$ cat config.mk
export PLATFORM = ihp-sg13g2
export DESIGN_NAME = mic_volume_meter
export DESIGN_NICKNAME = d
export VERILOG_FILES = /design/src/rtl/mic_volume_meter.sv
export SDC_FILE = /design/constraint.sdc
export NUM_CORES = 1
export LEC_CHECK = 0
export ABC_AREA = 1
export BUFFER_PORTS_ARGS = -buffer_cell sg13g2_buf_1
export CAP_MARGIN = 20
export CORE_MARGIN = 35
export CORE_UTILIZATION = 50
export CTS_CLUSTER_DIAMETER = 80
export DETAILED_ROUTE_END_ITERATION = 8
export PLACE_DENSITY = 0.76
export RECOVER_POWER = 50
export SYNTH_ARGS = -nofsm -noshare
export SYNTH_HDL_FRONTEND = slang
export SYNTH_SLANG_ARGS = --single-unit
$ cat constraint.sdc
create_clock -name clk -period 4 [get_ports clk]
set_input_delay 0.4 -clock clk [delete_from_list [all_inputs] [get_ports clk]]
set_output_delay 0.4 -clock clk [all_outputs]
set_load 0.05 [all_outputs]
$ cat src/rtl/mic_volume_meter.sv
// Microphone volume meter: windowed peak detect above the silence baseline,
// quantised to a 0..MAX_LEVEL bar level with one-step-per-window decay.
module mic_volume_meter #(
    parameter int BASELINE       = 2048,
    parameter int WINDOW_SAMPLES = 2000,
    parameter int SHIFT          = 6,
    parameter int MAX_LEVEL      = 16
) (
    input  logic        clk,
    input  logic        reset,
    input  logic        sample_valid,
    input  logic [11:0] mic_in,
    output logic [4:0]  volume,
    output logic        volume_valid,
    output logic        clip
);

    localparam logic [15:0] LAST_IDX = 16'(WINDOW_SAMPLES - 1);
    localparam logic [4:0]  MAX_L    = 5'(MAX_LEVEL);

    logic [15:0]        cnt_p0;
    logic [10:0]        peak_p0;
    logic               clip_acc_p0;

    logic signed [12:0] diff;
    logic [10:0]        amp;
    logic [10:0]        peak_next;
    logic               clip_acc_next;

    // Peak is shifted down to bar resolution, then saturated at MAX_LEVEL.
    function automatic logic [4:0] sat_level(input logic [10:0] pk);
        logic [10:0] sh;
        sh = pk >> SHIFT;
        if (sh > 11'(MAX_L))
            return MAX_L;
        return sh[4:0];
    endfunction

    function automatic logic [4:0] decay(input logic [4:0] lvl, input logic [4:0] vol);
        if (lvl >= vol)
            return lvl;
        return (vol != 5'd0) ? vol - 5'd1 : 5'd0;
    endfunction

    always_comb begin
        diff          = $signed({1'b0, mic_in}) - $signed(13'(BASELINE));
        amp           = (diff > 13'sd0) ? diff[10:0] : 11'd0;
        peak_next     = (amp > peak_p0) ? amp : peak_p0;
        clip_acc_next = clip_acc_p0 | (mic_in == 12'd0) | (mic_in == 12'hFFF);
    end

    // Accumulate stage -> window-close output register
    always_ff @(posedge clk) begin
        if (reset) begin
            cnt_p0       <= '0;
            peak_p0      <= '0;
            clip_acc_p0  <= 1'b0;
            volume       <= '0;
            volume_valid <= 1'b0;
            clip         <= 1'b0;
        end else begin
            volume_valid <= 1'b0;
            if (sample_valid) begin
                if (cnt_p0 == LAST_IDX) begin
                    volume       <= decay(sat_level(peak_next), volume);
                    clip         <= clip_acc_next;
                    volume_valid <= 1'b1;
                    cnt_p0       <= '0;
                    peak_p0      <= '0;
                    clip_acc_p0  <= 1'b0;
                end else begin
                    cnt_p0      <= cnt_p0 + 16'd1;
                    peak_p0     <= peak_next;
                    clip_acc_p0 <= clip_acc_next;
                end
            end
        end
    end

endmodule

$ cat ihp-sg13g2_excerpts/config.mk
# Some lines of ihp-sg13g2/config.mk
# A value set with ?= is a default, which the design's own settings replace.
export DONT_USE_CELLS += \
sg13g2_lgcp_1 \
sg13g2_sighold \
sg13g2_slgcp_1 \
sg13g2_dfrbp_2
export MIN_ROUTING_LAYER    ?= Metal2
export MAX_ROUTING_LAYER    ?= Metal5
$ cat ihp-sg13g2_excerpts/tech.lef
# Some lines of ihp-sg13g2/lef/sg13g2_tech.lef
LAYER Metal2
  TYPE ROUTING ;
  DIRECTION VERTICAL ;
  PITCH 0.48 ;
  WIDTH 0.20 ;
END Metal2
LAYER Metal3
  TYPE ROUTING ;
  DIRECTION HORIZONTAL ;
  PITCH 0.42 ;
  WIDTH 0.20 ;
END Metal3
LAYER Metal4
  TYPE ROUTING ;
  DIRECTION VERTICAL ;
  PITCH 0.48 ;
  WIDTH 0.20 ;
END Metal4
LAYER Metal5
  TYPE ROUTING ;
  DIRECTION HORIZONTAL ;
  PITCH 0.42 ;
  WIDTH 0.20 ;
END Metal5
# Some lines of ihp-sg13g2/lef/sg13g2_stdcell.lef
SITE CoreSite
  CLASS CORE ;
  SIZE 0.48 BY 3.78 ;
END CoreSite
$ cat ihp-sg13g2_excerpts/setRC.tcl
# Some lines of ihp-sg13g2/setRC.tcl
# Resistance in kohm and capacitance in pF, per um of wire. Final timing uses extracted values instead.
set_layer_rc -layer Metal2 -resistance 2.53519E-03 -capacitance 1.69121E-04
set_layer_rc -layer Metal3 -resistance 1.54329E-03 -capacitance 1.82832E-04
set_layer_rc -layer Metal4 -resistance 6.31424E-04 -capacitance 1.66454E-04
set_layer_rc -layer Metal5 -resistance 6.84051E-04 -capacitance 8.57431E-05
set_wire_rc -signal -resistance 2.07259E-03 -capacitance 1.73072E-04
set_wire_rc -clock -resistance 2.48603E-03 -capacitance 1.44812E-04
$ cat ihp-sg13g2_excerpts/cells.lib
/* An excerpt, not the whole library; the values are those that the flow read. It holds, for a
   selection of cell families, the type with the most instances after synthesis (run 1). It also
   covers part of the worst setup path after synthesis (run 1). Delay tables are given for some arcs
   of that path, cut to the rows and columns near its slews and loads. Where several tables fit an
   arc's edges, the slowest sets its delay; tables that set no delay on this path are left out.
   Everything else is left out. */
/* ihp-sg13g2/lib/sg13g2_stdcell_typ_1p20V_25C.lib */
library (sg13g2_stdcell_typ_1p20V_25C) {
  delay_model : table_lookup;
  capacitive_load_unit (1,pf);
  leakage_power_unit : "1pW";
  time_unit : "1ns";
  voltage_unit : "1V";
  nom_temperature : 25;
  nom_voltage : 1.2;
  operating_conditions (sg13g2_stdcell_typ_1p20V_25C) {
    process : 1;
    temperature : 25;
    voltage : 1.2;
  }
  lu_table_template (TIMING_DELAY_7x7ds1) {
    variable_1 : input_net_transition;
    variable_2 : total_output_net_capacitance;
  }
  cell (sg13g2_a21oi_1) {
    area : 9.072;
    cell_leakage_power : 114.477;
    pin (Y) {
      direction : "output";
      function : "!((A1*A2)+B1)";
    }
    pin (A1) {
      direction : "input";
      capacitance : 0.00301392;
    }
    pin (A2) {
      direction : "input";
      capacitance : 0.00304949;
    }
    pin (B1) {
      direction : "input";
      capacitance : 0.00287829;
    }
  }
  cell (sg13g2_a21oi_2) {
    area : 14.5152;
    pin (Y) {
      direction : "output";
      function : "!((A1*A2)+B1)";
      timing () {
        related_pin : "B1";
        timing_sense : negative_unate;
        timing_type : combinational;
        when : "(A1 * !A2)";
        cell_rise (TIMING_DELAY_7x7ds1) {
          index_1 ("0.0186, 0.0966");
          index_2 ("0.001, 0.0468");
          values ( \
            "0.0401992, 0.177198", \
            "0.0660543, 0.212434" \
          );
        }
      }
    }
    pin (A1) {
      direction : "input";
      capacitance : 0.00581304;
    }
    pin (A2) {
      direction : "input";
      capacitance : 0.00608028;
    }
    pin (B1) {
      direction : "input";
      capacitance : 0.00564011;
    }
  }
  cell (sg13g2_dfrbpq_1) {
    area : 48.9888;
    cell_leakage_power : 510.516;
    pin (Q) {
      direction : "output";
      function : "IQ";
    }
    pin (CLK) {
      direction : "input";
      capacitance : 0.00276968;
    }
    pin (D) {
      direction : "input";
      capacitance : 0.00141962;
    }
    pin (RESET_B) {
      direction : "input";
      capacitance : 0.00508666;
    }
    ff (IQ,IQN) {
      clear : "RESET_B'";
      clocked_on : "CLK";
      next_state : "D";
    }
  }
  cell (sg13g2_inv_1) {
    area : 5.4432;
    cell_leakage_power : 63.0032;
    pin (Y) {
      direction : "output";
      function : "!(A)";
    }
    pin (A) {
      direction : "input";
      capacitance : 0.00286745;
    }
  }
  cell (sg13g2_nand2_1) {
    area : 7.2576;
    cell_leakage_power : 81.2456;
    pin (Y) {
      direction : "output";
      function : "!(A*B)";
    }
    pin (A) {
      direction : "input";
      capacitance : 0.00288593;
    }
    pin (B) {
      direction : "input";
      capacitance : 0.00297812;
    }
  }
  cell (sg13g2_nand3_1) {
    area : 9.072;
    pin (Y) {
      direction : "output";
      function : "!(A*B*C)";
      timing () {
        related_pin : "A";
        timing_sense : negative_unate;
        timing_type : combinational;
        cell_rise (TIMING_DELAY_7x7ds1) {
          index_1 ("0.0186, 0.0966, 0.174");
          index_2 ("0.001, 0.0234");
          values ( \
            "0.0256186, 0.0893872", \
            "0.0492942, 0.132368", \
            "0.0610425, 0.166523" \
          );
        }
      }
    }
    pin (A) {
      direction : "input";
      capacitance : 0.00287977;
    }
    pin (B) {
      direction : "input";
      capacitance : 0.00300949;
    }
    pin (C) {
      direction : "input";
      capacitance : 0.00297917;
    }
  }
  cell (sg13g2_nor2_1) {
    area : 7.2576;
    cell_leakage_power : 82.9235;
    pin (Y) {
      direction : "output";
      function : "!(A+B)";
    }
    pin (A) {
      direction : "input";
      capacitance : 0.00304068;
    }
    pin (B) {
      direction : "input";
      capacitance : 0.00291906;
    }
  }
  cell (sg13g2_nor2_2) {
    area : 10.8864;
    pin (Y) {
      direction : "output";
      function : "!(A+B)";
      timing () {
        related_pin : "A";
        timing_sense : negative_unate;
        timing_type : combinational;
        cell_rise (TIMING_DELAY_7x7ds1) {
          index_1 ("0.0186, 0.0966");
          index_2 ("0.001, 0.0234");
          values ( \
            "0.0393946, 0.106203", \
            "0.0627281, 0.136898" \
          );
        }
      }
    }
    pin (A) {
      direction : "input";
      capacitance : 0.00580332;
    }
    pin (B) {
      direction : "input";
      capacitance : 0.00560432;
    }
  }
  cell (sg13g2_xnor2_1) {
    area : 14.5152;
    pin (Y) {
      direction : "output";
      function : "!(A^B)";
      timing () {
        related_pin : "B";
        timing_sense : positive_unate;
        timing_type : combinational;
        when : "A";
        cell_rise (TIMING_DELAY_7x7ds1) {
          index_1 ("0.0186, 0.0966, 0.174");
          index_2 ("0.001, 0.0234");
          values ( \
            "0.0680719, 0.134896", \
            "0.100331, 0.168662", \
            "0.121679, 0.190904" \
          );
        }
      }
    }
    pin (A) {
      direction : "input";
      capacitance : 0.00562179;
    }
    pin (B) {
      direction : "input";
      capacitance : 0.00508831;
    }
  }
}
; ---- Yosys cells after proc, flatten, opt, wreduce, memory -nomap -nowiden
; Cells that the tools add are included.
[op_classes]
n_addsub = 3
n_mux = 22
n_reduce_logical = 6
n_eq_ne = 2
order_cmp = 4
bitwise = 3
[ops]
columns = op, count
row1 = 5-bit two-way mux, 8
row2 = 11-bit two-way mux, 3
row3 = "16-bit by 1-bit adder with 16-bit output, second input constant", 1
row4 = "16-bit by 11-bit equality test with 1-bit output, second input constant", 1
row5 = 16-bit two-way mux, 1
row6 = "13-bit by 1-bit greater-than comparator with 1-bit output, second input constant", 1
row7 = "12-bit by 12-bit subtractor with 13-bit output, second input constant", 1
row8 = "12-bit equality test, second input constant", 1
row9 = 12-bit zero test, 1
row10 = 11-bit greater-than comparator, 1
row11 = 1-bit two-way mux, 10
row12 = 5-bit >= comparator, 1
row13 = "5-bit greater-than comparator, second input constant", 1
row14 = 5-bit nonzero test, 1
row15 = "5-bit by 1-bit subtractor with 5-bit output, second input constant", 1
row16 = 2-bit AND reduction, 2
row17 = 1-bit bitwise OR, 2
row18 = 2-bit nonzero test, 1
row19 = 2-bit OR reduction, 1
row20 = 1-bit inverter, 1
[word_totals]
inputBits = 15
ff_bits = 35
wordCells = 47

; ---- Depth between registers and ports, before layout
; Gate-level depths: netlist (run 1).
[depth]
word_depth = 20
ltp_mapped = 25
depth_no_buf = 25

; ---- Worst setup path before layout (run 1)
; OpenSTA, ideal clock, no wires.
[synth_path]
kind = in2reg
startpoint = input mic_in[4]
endpoint = register volume[3]
arrival_time_ns = 1.694
path_buffers = 0
setup_slack_ns = 2.188
path_stages = 22
setup_time_ns = 0.118
t_required_ns = 3.882
cell_sequence = nor2_2 nand3_1 nor2b_2 nand2_2 nand3_1 xnor2_1 nand2_1 nor2_1 nand2_2 nand2_2 nand2_2 nand2_1 nand2_2 nand2_1 nor2_1 a21oi_2 nand2_2 nand2_2 nand3_1 nand2_1 nand2_1 nand2_1
[synth_between]
elab_chain_len = 20
elab_cells_between_ends = 21
classes_between = 1 x add/sub / 4 x order compare / 16 x mux
[synth_rtl]
columns = element, line
row1 = from (decl), 12  ; input logic [11:0] mic_in,
row2 = 12-bit by 12-bit subtractor with 13-bit output (*), 46  ; diff = $signed({1'b0, mic_in}) - $signed(13'(BASELINE));
row3 = 13-bit by 1-bit greater-than comparator with 1-bit output, 47  ; amp = (diff > 13'sd0) ? diff[10:0] : 11'd0;
row4 = 11-bit two-way mux (*), 47
row5 = 11-bit greater-than comparator, 48  ; peak_next = (amp > peak_p0) ? amp : peak_p0;
row6 = 11-bit two-way mux (*), 48
row7 = 5-bit greater-than comparator, 34  ; if (sh > 11'(MAX_L))
row8 = 1-bit two-way mux, 34
row9 = 1-bit two-way mux, 64  ; if (cnt_p0 == LAST_IDX) begin
row10 = [... 4 more ...], --
row11 = 5-bit two-way mux (*), 63  ; if (sample_valid) begin
row12 = 5-bit two-way mux (*), 54  ; if (reset) begin
row13 = 5-bit >= comparator, 40  ; if (lvl >= vol)
row14 = 1-bit two-way mux, 40
row15 = 1-bit two-way mux, 64
row16 = 1-bit two-way mux, 63
row17 = 1-bit two-way mux, 54
row18 = 5-bit two-way mux (*), 42  ; return (vol != 5'd0) ? vol - 5'd1 : 5'd0;
row19 = to (signal assigned), 65  ; volume <= decay(sat_level(peak_next), volume);
row20 = to (decl), 13  ; output logic [4:0] volume,
; Mark *: on every way between the ends. The rest lies on a longest branch, timed or not. The select of a mux whose other input is x is not followed.
; A chain may end at the register's enable or synchronous reset.

; ---- Worst setup path after layout (run 1)
[layout_path]
startpoint = input mic_in[11]
endpoint = register volume[0]
[layout_between]
elab_chain_len = 20
elab_cells_between_ends = 21
classes_between = 1 x add/sub / 4 x order compare / 16 x mux
[layout_rtl]
columns = element, line
row1 = 12-bit by 12-bit subtractor with 13-bit output (*), 46
row2 = 13-bit by 1-bit greater-than comparator with 1-bit output (*), 47
row3 = 11-bit two-way mux (*), 47
row4 = 11-bit greater-than comparator, 48
row5 = 11-bit two-way mux (*), 48
row6 = 5-bit greater-than comparator, 34
row7 = 1-bit two-way mux, 34
row8 = 1-bit two-way mux, 64
row9 = [... 4 more ...], --
row10 = 5-bit two-way mux (*), 63
row11 = 5-bit two-way mux (*), 54
row12 = 5-bit >= comparator, 40
row13 = 1-bit two-way mux, 40
row14 = 1-bit two-way mux, 64
row15 = 1-bit two-way mux, 63
row16 = 1-bit two-way mux, 54
row17 = 5-bit two-way mux (*), 42
; Marks and branches as above.

; ---- Cells and area after synthesis (run 1), for the excerpt's cell types
[synth_cells_by_type]
columns = lib_cell, count, area_um2
row1 = nand2_1, 70, 508.0
row2 = nor2_1, 47, 341.1
row3 = inv_1, 40, 217.7
row4 = dfrbpq_1, 35, 1714.6
row5 = a21oi_1, 26, 235.9
row6 = nand3_1, 18, 163.3
row7 = xnor2_1, 3, 43.5
row8 = nor2_2, 2, 21.8
row9 = a21oi_2, 1, 14.5
row10 = other types (16), 86, 852.7
row11 = all cells, 328, 4113.1

; ---- Slew, load and delay along the worst setup path after synthesis (run 1)
; OpenSTA, ideal clock, no wires.
[synth_launch]
kind = in2reg
input_arrival_ns = 0.4000
[synth_arcs]
columns = lib_cell, pins, edges, input_transition_ns, load_cap_pF, cell_delay_ns
row1 = nor2_2, A to Y, fall to rise, 0.0000, 0.0029, 0.0394
row2 = nand3_1, A to Y, rise to fall, 0.0278, 0.0055, 0.0747
row3 = nor2b_2, A to Y, fall to rise, 0.0710, 0.0057, 0.0595
row4 = nand2_2, A to Y, rise to fall, 0.0511, 0.0117, 0.0620
row5 = nand3_1, A to Y, fall to rise, 0.0519, 0.0080, 0.0583
row6 = xnor2_1, B to Y, rise to rise, 0.0539, 0.0029, 0.0885
row7 = nand2_1, A to Y, rise to fall, 0.0662, 0.0057, 0.0661
row8 = nor2_1, B to Y, fall to rise, 0.0526, 0.0060, 0.0759
row9 = nand2_2, B to Y, rise to fall, 0.0730, 0.0055, 0.0608
row10 = nand2_2, A to Y, fall to rise, 0.0344, 0.0144, 0.0451
row11 = nand2_2, A to Y, rise to fall, 0.0489, 0.0198, 0.0805
row12 = nand2_1, A to Y, fall to rise, 0.0738, 0.0057, 0.0542
row13 = nand2_2, A to Y, rise to fall, 0.0439, 0.0087, 0.0527
row14 = nand2_1, A to Y, fall to rise, 0.0426, 0.0060, 0.0450
row15 = nor2_1, B to Y, rise to fall, 0.0526, 0.0055, 0.0438
row16 = a21oi_2, B1 to Y, fall to rise, 0.0731, 0.0060, 0.0738
row17 = nand2_2, B to Y, rise to fall, 0.0593, 0.0083, 0.0630
row18 = nand2_2, A to Y, fall to rise, 0.0408, 0.0236, 0.0618
row19 = nand3_1, A to Y, rise to fall, 0.0762, 0.0028, 0.0747
row20 = nand2_1, A to Y, fall to rise, 0.0698, 0.0029, 0.0432
row21 = nand2_1, A to Y, rise to fall, 0.0333, 0.0028, 0.0425
row22 = nand2_1, A to Y, fall to rise, 0.0363, 0.0014, 0.0288
[synth_capture]
arrival_time_ns = 1.6941
t_required_ns = 3.8819
setup_slack_ns = 2.1878

==> impl_metrics.csv, run 1 <==
group,metric,value,unit
die,rows,23,
route,wire_per_inst,18.6,µm
placement,place.port_buffers,21,
clocking,root_buffer,"buf_4",
yosys,synth_simple_gate_area_share,39.6,%
outcome,status,"completed",
power,peakVddDrop,1.43,mV
final_layout,area_growth,13.5,%
route,drc,0,
timing,drv_fanout,0,
timing,finalCritPeriodShare,53.3,%
clocking,cts_tree,"built",
power,leakage,206,nW
final_layout,final_area,4670,µm²
flow_run,maxCapViolCount,0,
setup_path,reg2reg_depth,18,
die,die_y,161,µm
timing,finalSetupViolCount,0,
yosys,avgSynthCellArea,12.5,µm²
timing,drv_slew,0,
power,internal_power,0.000591,W
yosys,syn_inst,328,
power,p_sw_share,18.3,%
power,power.density,155,nW/µm²
final_layout,nNetsFinal,411,
yosys,synth_comb_area_leader,"simple AND/OR/NAND/NOR gates",
setup_path,required,4090,ps
setup_path,r2r-end,"volume[0]$_SDFFE_PP0P_",
yosys,synth_mux_area_share,0,%
yosys,ys_seq_area_share,41.7,%
yosys,ys_warn_count,1,
grt,grt_usage,3.96,%
grt,first_global_vias,2179,
route,ant_nets,0,
clocking,numCtsBuffers,9,
setup_path,cp_max_fo,8,
min_path,hold_end,"cnt_p0[1]$_SDFFE_PP0P_",
clocking,clock_path_buffers,2,
timing,rsz0062_at_grt,"false",
clocking,post-cts-setup-buffer-count,0,
timing,clock_skew,3.18,ps
final_layout,antennaDiodeCount,0,
placement,place_inst,385,
grt,grt_overflow,0,
yosys,synth_area,4110,µm²
placement,routabilityCongestion,0.488,
clocking,cts_resized,0,
clocking,cts_hold_buf,0,
power,p_sw,0.000132,W
placement,dp_hpwl,5990,µm
clocking,clock_sink_count,35,
timing,tns,0,ps
clocking,clk_pin_slew_worst_paths,40,ps
final_layout,final_cells,399,
route,routed_wl,7430,µm
route,via_per_inst,5.45,
clocking,h-tree-depth,3,
grt,grt_max_degree,9,
power,pwr-share-seq,67.0,%
route,route.vias.total,2174,
min_path,min_path_cells,2,
route,first_pass_iters,4,
die,die_area,25800,µm²
final_layout,nFillCells,477,
timing,final.min_clock_period,2130,ps
setup_path,worstPathArrival,2220,ps
die,die_w,161,µm
yosys,ys_types,25,
timing,worstMarginPinSlew,280,ps
placement,dpl_cell_area,4510,µm²
power,clkPwrFrac,23.2,%
setup_path,startpoint_type,"input pin",
die,core,7850,µm²
yosys,synth-compound-area-share,10.5,%
power,combPwrFrac,9.8,%
min_path,hold_start,"cnt_p0[1]$_SDFFE_PP0P_",
die,start_util,52.4,%
route,drtIter0Drc,119,
setup_path,r2r-start,"peak_p0[4]$_SDFFE_PP0P_",
setup_path,endpoint_kind,"flop",
timing,timing.fmax,469,MHz
grt,antenna_found_initial,0,
clocking,insertion_delay,220,ps
final_layout,post-route-util,59.5,%
setup_path,reg2reg_slack,2200,ps
min_path,hp-class,"flop to flop",
setup_path,criticalPathCategory,"input pin to flop",
die,tap_cells,0,
power,total_power,0.000724,W
yosys,synth_seq_cells,35,
die,boundaryPins,22,
timing,relSlewSlack,88.8,%
yosys,synth_xor_area_share,1.06,%
final_layout,drive_gt1_share,7.77,%
timing,hold_viol_final,0,
grt,grt_pass1_wl,12000,µm
==> synthesized netlist by cell type, drive strengths merged <==
library cell / instances / area (µm²)
nand2b: 6 / 54.4
and2: 1 / 9.07
o21ai: 15 / 136
dfrbpq: 35 / 1710
nor3: 21 / 191
nand4: 6 / 65.3
nor4: 3 / 43.5
a21oi: 27 / 250
xnor2: 3 / 43.5
a221oi: 1 / 14.5
inv: 42 / 232
tiehi: 1 / 7.26
nor2b: 8 / 79.8
nand3: 18 / 163
nor2: 49 / 363
a22oi: 3 / 32.5
nand2: 84 / 660
buf: 5 / 52.6
==> sequential cells by signal (all words and copies together), names as in the netlist <==
name and flops:
clip 1, clip_acc_p0 1, cnt_p0 16, peak_p0 11
volume 5, volume_valid 1
==> worst max-delay path by stage <==
stage,end,slack (ps),cells after the start,start
2_1_floorplan,volume[3]$_SDFFE_PP0P_,2190,22,mic_in[4]
3_3_place_gp,volume[0]$_SDFFE_PP0P_,1790,19,mic_in[11]
3_5_place_dp,volume[0]$_SDFFE_PP0P_,1710,19,mic_in[11]
4_1_cts,volume[0]$_SDFFE_PP0P_,1920,19,mic_in[11]
5_1_grt,volume[0]$_SDFFE_PP0P_,1710,19,mic_in[11]
6_report,volume[0]$_SDFFE_PP0P_,1870,19,mic_in[11]
==> layout make-up <==
cell class	instances	area [µm²]	area share [%]
clock buffer	9	131	2.80
clock inverter	5	27.2	0.583
inverter	42	232	4.97
multi-input combinational	245	2110	45.1
sequential	35	1710	36.7
tie	35	254	5.44
timing repair buffer	28	203	4.35
==> metrics by stage <==
stage | hold WS, ps | setup WS [ps]
2_1_floorplan | 279 | 2190
4_1_cts | 313 | 1920
5_1_grt | 332 | 1710
3_5_place_dp | 301 | 1710
3_3_place_gp | 295 | 1790
6_report | 311 | 1870
==> logic make-up (layout without fill, tap and decap cells) <==
group,count (synthesis),in the layout
xor+xnor,3,3
simple gates,196,196
buf+inv,47,84
flops,35,35
compound gates,46,46
other cells,1,35
==> power by group through the flow <==
stage	combinational (W)	clock, W	sequential [W]
2_1_floorplan	0.0000534	0	0.000490
3_3_place_gp	0.0000686	0	0.000491
3_5_place_dp	0.0000698	0	0.000491
4_1_cts	0.0000705	0.000176	0.000485
5_1_grt	0.0000805	0.000193	0.000485
6_report	0.0000709	0.000168	0.000485
==> worst max-delay path: stages <==
cell     delay [ps]
buf_1           130
buf_1           200
nand2_2         100
a22oi_1         110
nor2b_1         140
nand4_1         170
nor2_1          110
nand2_2          80
nand2_2          80
inv_2            40
nand2_1          50
nand3_1         110
inv_1            80
a21oi_2          60
nand2_2          50
nand2_2         100
nor2_1           90
nor2_1           50
a21oi_1          80
==> metal layers <==
layer	wire (µm)	up-vias	GRT usage (%)	share of wire [%]
Metal5	25	-	0	0.34
Metal4	271	2	0	3.6
Metal3	3330	44	6.45	45
Metal2	3800	936	9.71	51
Metal1	-	1192	-	-
==> layout by cell type (no fill, tap or decap), drive strengths merged <==
cell / Yosys / final
nand2b: 6 / 6
nor2b: 8 / 8
a21oi: 27 / 27
xnor2: 3 / 3
nor4: 3 / 3
nor3: 21 / 21
buf: 5 / 37
o21ai: 15 / 15
tiehi: 1 / 35
nor2: 49 / 49
nand2: 84 / 84
a221oi: 1 / 1
a22oi: 3 / 3
nand4: 6 / 6
inv: 42 / 47
and2: 1 / 1
nand3: 18 / 18
dfrbpq: 35 / 35
No activity file was read; power rests on OpenSTA's default activity.
==> run 2: changes to the inputs <==
- ABC_AREA: 1 -> 0
- PLACE_DENSITY: 0.76 -> 0.78
- clock period: 4 -> 1.8 ns (I/O delays scaled with it)
==> impl_metrics.csv, run 2 <==
group,metric,value,unit
power,total_power,0.00183,W
outcome,violations,"setup timing",
setup_path,r2r-start,"peak_p0[4]$_SDFFE_PP0P_",
setup_path,worstPathArrival,2200,ps
min_path,hold_end,"volume[4]$_SDFFE_PP0P_",
yosys,ys_types,35,
die,die_area,26900,µm²
setup_path,cp_max_fo,4,
clocking,h-tree-depth,3,
grt,first_global_vias,2876,
timing,clock_skew,11.4,ps
placement,place.port_buffers,21,
grt,grt_max_degree,9,
flow_run,maxCapViolCount,0,
timing,layout_setup_ws,-299,ps
setup_path,worstSetupPathDepth,13,
final_layout,final_cells,497,
setup_path,r2r-end,"volume[1]$_SDFFE_PP0P_",
yosys,yosysMostFrequentCell,"nor2_1",
min_path,min_path_cells,2,
timing,finalCritPeriodShare,117,%
timing,worstMarginPinSlew,329,ps
route,drtIter0Drc,241,
yosys,ys_warn_count,1,
route,wire_per_inst,22.3,µm
clocking,clk_pin_slew_worst_paths,40,ps
setup_path,reg2reg_slack,-300,ps
yosys,yosys-top-cells-area,"dfrbpq_1 39%, nor2_1 6.4%, o21ai_1 5.5%, nand2_1 4.4%, a21oi_1 4.1%",
route,via_per_inst,5.96,
grt,grt_usage,5.58,%
setup_path,critPathTopFamily,"compound AO/OA/AOI/OAI gates",
placement,place_inst,450,
route,ant_nets,0,
yosys,ys_seq_area_share,38.7,%
clocking,clock_sink_count,35,
yosys,yosys.area.top_type,"dfrbpq_1",
clocking,cts_hold_buf,0,
timing,timing.fmax,476,MHz
final_layout,layout_common_cells,"124 x buf_1, 38 x nor2_1, 35 x tiehi, 32 x dfrbpq_1, 27 x o21ai_1",
die,core,8530,µm²
yosys,synth_seq_cells,35,
clocking,insertion_delay,230,ps
power,leakage,192,nW
timing,final.min_clock_period,2100,ps
timing,rsz0062_at_grt,"true",
timing,drv_slew,0,
placement,post-place-ws,-312,ps
die,tap_cells,0,
yosys,synth_commonest_cells,"39 x nor2_1, 35 x dfrbpq_1, 27 x nand2_1, 27 x o21ai_1, 20 x a21oi_1",
yosys,synth_area,4430,µm²
final_layout,top_regs,"cnt_p0: 16 flops, peak_p0: 11 flops, volume: 5 flops",
die,start_util,51.9,%
setup_path,startpoint_type,"flop",
timing,relSlewSlack,86.9,%
clocking,root_buffer,"buf_4",
grt,antenna_found_initial,0,
die,die_w,164,µm
yosys,avgSynthCellArea,14.1,µm²
setup_path,crit_slowest_cell,"a221oi_1",
setup_path,criticalPathCategory,"flop to flop",
final_layout,layout_commonest_cell,"buf_1",
placement,dp_hpwl,7690,µm
final_layout,largest-register,"cnt_p0",
setup_path,critPathMaxStageDelay,260,ps
clocking,numCtsBuffers,9,
timing,finalSetupViolCount,8,
placement,dpl_cell_area,5410,µm²
final_layout,final_area,5960,µm²
final_layout,area_growth,34.5,%
route,routed_wl,11100,µm
timing,drv_fanout,0,
outcome,status,"finished with violations",
setup_path,path_cells,"buf_8 > nor2b_2 > a21oi_2 > a22oi_1 > o21ai_1 > a221oi_1 > or3_2 > nand3_1 > a221oi_1 > o21ai_1 > buf_2 > mux2_1 > a21oi_2",
timing,holdWs,199,ps
route,drc,0,
timing,hold_viol_final,0,
min_path,hold_start,"reset",
final_layout,drive_gt1_share,11.7,%
yosys,yosys_most_used_dff,"dfrbpq_1",
power,peakVddDrop,4.78,mV
die,die_y,164,µm
grt,grt_overflow,0,
setup_path,reg2reg_depth,13,
clocking,clock_path_buffers,2,
die,boundaryPins,22,
setup_path,endpoint_kind,"flop",
setup_path,required,1910,ps
clocking,cts_tree,"built",
grt,grt_pass1_wl,17400,µm
final_layout,largest_register_ff_count,16,
final_layout,nNetsFinal,507,
route,route.vias.total,2961,
placement,routabilityCongestion,0.496,
yosys,syn_inst,314,
power,power.density,307,nW/µm²
setup_path,cp-startpoint,"peak_p0[4]$_SDFFE_PP0P_",
min_path,hp-class,"input pin to flop",
die,rows,24,
setup_path,crit_buf_inv,2,
final_layout,antennaDiodeCount,0,
yosys,synth_top_area_share,38.7,%
route,first_pass_iters,4,
run 2: changes by cell type in the layout (fill, tap and decap cells not counted), moves of 12 or more:
cell / delta
buf_1: +96
nand2_1: -46
buf_2: +20
o21ai_1: +12
inv_1: -29
run 2: routing by layer:
layer | global-route usage, % | routed length, µm | vias to the layer above
Metal5 | 0 | 0 | -
Metal4 | 0.452 | 962 | 0
Metal3 | 8.62 | 4570 | 188
Metal2 | 13.9 | 5540 | 1303
Metal1 | - | - | 1470
run 2: area by class of cell:
class / instances / area (µm²)
multi-input cells: 253 / 2590
fillers: 422 / 2570
flip-flops and latches: 35 / 1720
repair buffers: 146 / 1160
tie cells: 35 / 254
clock buffers: 11 / 145
inverters: 12 / 70.8
clock inverters: 5 / 27.2
run 2: worst max-delay path by stage:
stage	end	slack [ps]
after floorplan	volume[1]$_SDFFE_PP0P_	-80
after global placement	volume[1]$_SDFFE_PP0P_	-220
after detailed placement	volume[0]$_SDFFE_PP0P_	-310
after CTS	volume[0]$_SDFFE_PP0P_	-80
after global routing	volume[1]$_SDFFE_PP0P_	-400
final	volume[1]$_SDFFE_PP0P_	-300
run 2: through the flow:
| stage | utilization [%] | setup TNS (ps) |
|---|---|---|
| floorplan | - | -248 |
| global placement | 63.4 | -1010 |
| detailed placement | 63.4 | -1800 |
| CTS | 68.6 | -356 |
| global route | 69.9 | -2600 |
| finish | 69.9 | -1410 |
run 2: kinds of logic after synthesis:
logic type | share of synthesized area, %
buf+inv | 4.18
simple gates | 30.5
compound gates | 18.9
mux | 1.64
flops | 38.7
xor+xnor | 5.90
other cells | 0.164
run 2: timing repair:
item / 4_1_cts / 5_1_grt
cloned: 0 / 0
pin swaps: 16 / 19
resized for setup: 9 / 25
endpoints found under the setup margin: 5 / 11
setup buffers: 34 / 4
run 2: report_power, final:
group | switching, W | internal [W]
clock network | 0.000204 | 0.000204
logic | 0.000189 | 0.000148
registers | 0.00000975 | 0.00107
==> run 3: changes to the inputs <==
- REMOVE_ABC_BUFFERS: default -> 1
- SETUP_SLACK_MARGIN: default -> 0.05
==> impl_metrics.csv, run 3 (same netlist as run 2, synthesis figures left out) <==
group,metric,value,unit
outcome,status,"finished with violations",
outcome,violations,"setup timing",
clocking,clk_pin_slew_worst_paths,40,ps
timing,relSlewSlack,89.6,%
final_layout,largest_register_ff_count,16,
final_layout,nNetsFinal,484,
clocking,clock_sink_count,35,
final_layout,layout_commonest_cell,"buf_1",
grt,grt_overflow,0,
setup_path,crit_buf_inv,2,
final_layout,area_growth,27.9,%
power,combPwrFrac,17.1,%
setup_path,path_cells,"nand2_2 > nor4_2 > a221oi_1 > buf_2 > or4_1 > and2_1 > a221oi_1 > a21oi_2 > a221oi_1 > o21ai_1 > buf_2 > mux2_1 > a21oi_2",
route,wl_metal4,309,µm
clocking,numCtsBuffers,9,
placement,dp_hpwl,8050,µm
setup_path,endpoint_kind,"flop",
die,start_util,51.9,%
setup_path,worstSetupPathDepth,13,
min_path,min_path_cells,2,
grt,grt_usage,5.08,%
timing,timing.fmax,504,MHz
timing,final.min_clock_period,1980,ps
timing,holdWs,179,ps
setup_path,cp_max_fo,4,
power,p_sw_share,20.8,%
route,via_per_inst,5.79,
route,route.vias.total,2733,
timing,clock_skew,5.33,ps
setup_path,cp-startpoint,"peak_p0[3]$_SDFFE_PP0P_",
final_layout,layout_common_cells,"112 x buf_1, 37 x nor2_1, 35 x tiehi, 33 x dfrbpq_1, 27 x o21ai_1",
die,tap_cells,0,
route,first_pass_iters,4,
final_layout,drive_gt1_share,8.05,%
setup_path,critPathMaxStageDelay,220,ps
placement,routabilityCongestion,0.480,
final_layout,largest-register,"cnt_p0",
power,total_power,0.00176,W
timing,rsz0062_at_grt,"true",
timing,finalCritPeriodShare,110,%
setup_path,critPathTopFamily,"compound AO/OA/AOI/OAI gates",
timing,drv_fanout,0,
min_path,hp-class,"input pin to flop",
final_layout,antennaDiodeCount,0,
setup_path,reg2reg_depth,13,
timing,finalSetupViolCount,5,
final_layout,nFillCells,449,
power,power.density,311,nW/µm²
power,clkPwrFrac,21.3,%
clocking,insertion_delay,220,ps
min_path,hold_start,"reset",
setup_path,required,1900,ps
setup_path,r2r-end,"volume[0]$_SDFFE_PP0P_",
grt,grt_max_degree,9,
die,die_area,26900,µm²
route,wl_metal2,5440,µm
timing,hold_viol_final,0,
grt,grt_pass1_wl,16000,µm
placement,place.port_buffers,21,
power,peakVddDrop,3.38,mV
route,drc,0,
route,ant_nets,0,
final_layout,top_regs,"cnt_p0: 16 flops, peak_p0: 11 flops, volume: 5 flops",
clocking,clock_path_buffers,2,
timing,layout_setup_ws,-184,ps
power,leakage,201,nW
grt,antenna_found_initial,0,
route,drtIter0Drc,208,
route,dr_wl_metal3,4100,µm
timing,drv_slew,0,
route,wire_per_inst,21.0,µm
min_path,hold_end,"volume[4]$_SDFFE_PP0P_",
die,die_w,164,µm
die,die_y,164,µm
die,boundaryPins,22,
grt,first_global_vias,2719,
power,p_sw,0.000366,W
setup_path,reg2reg_slack,-180,ps
clocking,cts_hold_buf,0,
setup_path,startpoint_type,"flop",
die,rows,24,
setup_path,worstPathArrival,2090,ps
flow_run,maxCapViolCount,0,
setup_path,r2r-start,"peak_p0[3]$_SDFFE_PP0P_",
timing,worstMarginPinSlew,262,ps
setup_path,criticalPathCategory,"flop to flop",
power,pwr-share-seq,61.6,%
die,core,8530,µm²
clocking,root_buffer,"buf_4",
setup_path,crit_slowest_cell,"or4_1",
route,routed_wl,9900,µm
clocking,cts_tree,"built",
clocking,h-tree-depth,3,
setup_path,crit_top_cell,"a221oi_1",
power,internal_power,0.00140,W
## run 3: changes by cell type in the layout (fill, tap and decap cells not counted), sizes merged
cell,before,now
buf,157,132
## run 3: worst max-delay path by stage
stage                                   endpoint
after CTS                 volume[0]$_SDFFE_PP0P_
after detailed placement  volume[0]$_SDFFE_PP0P_
final                     volume[0]$_SDFFE_PP0P_
after global routing      volume[1]$_SDFFE_PP0P_
after floorplan           volume[1]$_SDFFE_PP0P_
after global placement    volume[2]$_SDFFE_PP0P_
## run 3: per-stage QoR
step / area [µm²] / setup TNS [ps] / utilization, % / std cells / setup WS (ps)
after floorplan: 4560 / -398 / - / 335 / -133
after CTS: 5660 / -431 / 66.3 / 475 / -105
after global placement: 5440 / -1010 / 63.7 / 454 / -222
final: 5670 / -765 / 66.4 / 472 / -184
after detailed placement: 5440 / -1520 / 63.7 / 454 / -294
after global routing: 5670 / -1480 / 66.4 / 472 / -318
## run 3: area by class of cell
| class | instances | area, µm² | area share [%] |
|---|---|---|---|
| tie cells | 35 | 254 | 4.48 |
| inverters | 12 | 67.1 | 1.18 |
| clock inverters | 5 | 27.2 | 0.480 |
| flip-flops and latches | 35 | 1720 | 30.3 |
| clock buffers | 9 | 131 | 2.30 |
| multi-input cells | 253 | 2560 | 45.2 |
| repair buffers | 123 | 913 | 16.1 |
## run 3: power groups by stage
stage	clock network [W]	logic [W]	registers (W)
floorplan	0	0.000150	0.00110
global route	0.000418	0.000330	0.00108
finish	0.000376	0.000301	0.00109
detailed placement	0	0.000282	0.00110
global placement	0	0.000276	0.00110
CTS	0.000390	0.000293	0.00108
## run 3: per-layer routing
metal,vias to the layer above,track usage (%),part of all wire (%)
Metal1,1432,-,-
Metal3,86,7.65,41
Metal2,1207,13.3,55
Metal4,8,0,3.1
Metal5,-,0,0.51
## run 3: timing repair
action,4_1_cts,5_1_grt
setup buffers,7,2
gates resized for setup,3,10
pin swaps,13,16
setup endpoints to repair,6,12
## run 3: worst register-to-register path, stage by stage (launching register included)
cell and delay (ps):
dfrbpq_2 210, nand2_2 50, nor4_2 140, a221oi_1 80, buf_2 120, or4_1 220, and2_1 90, a221oi_1 190
a21oi_2 130, a221oi_1 190, o21ai_1 120, buf_2 110, mux2_1 140, a21oi_2 70
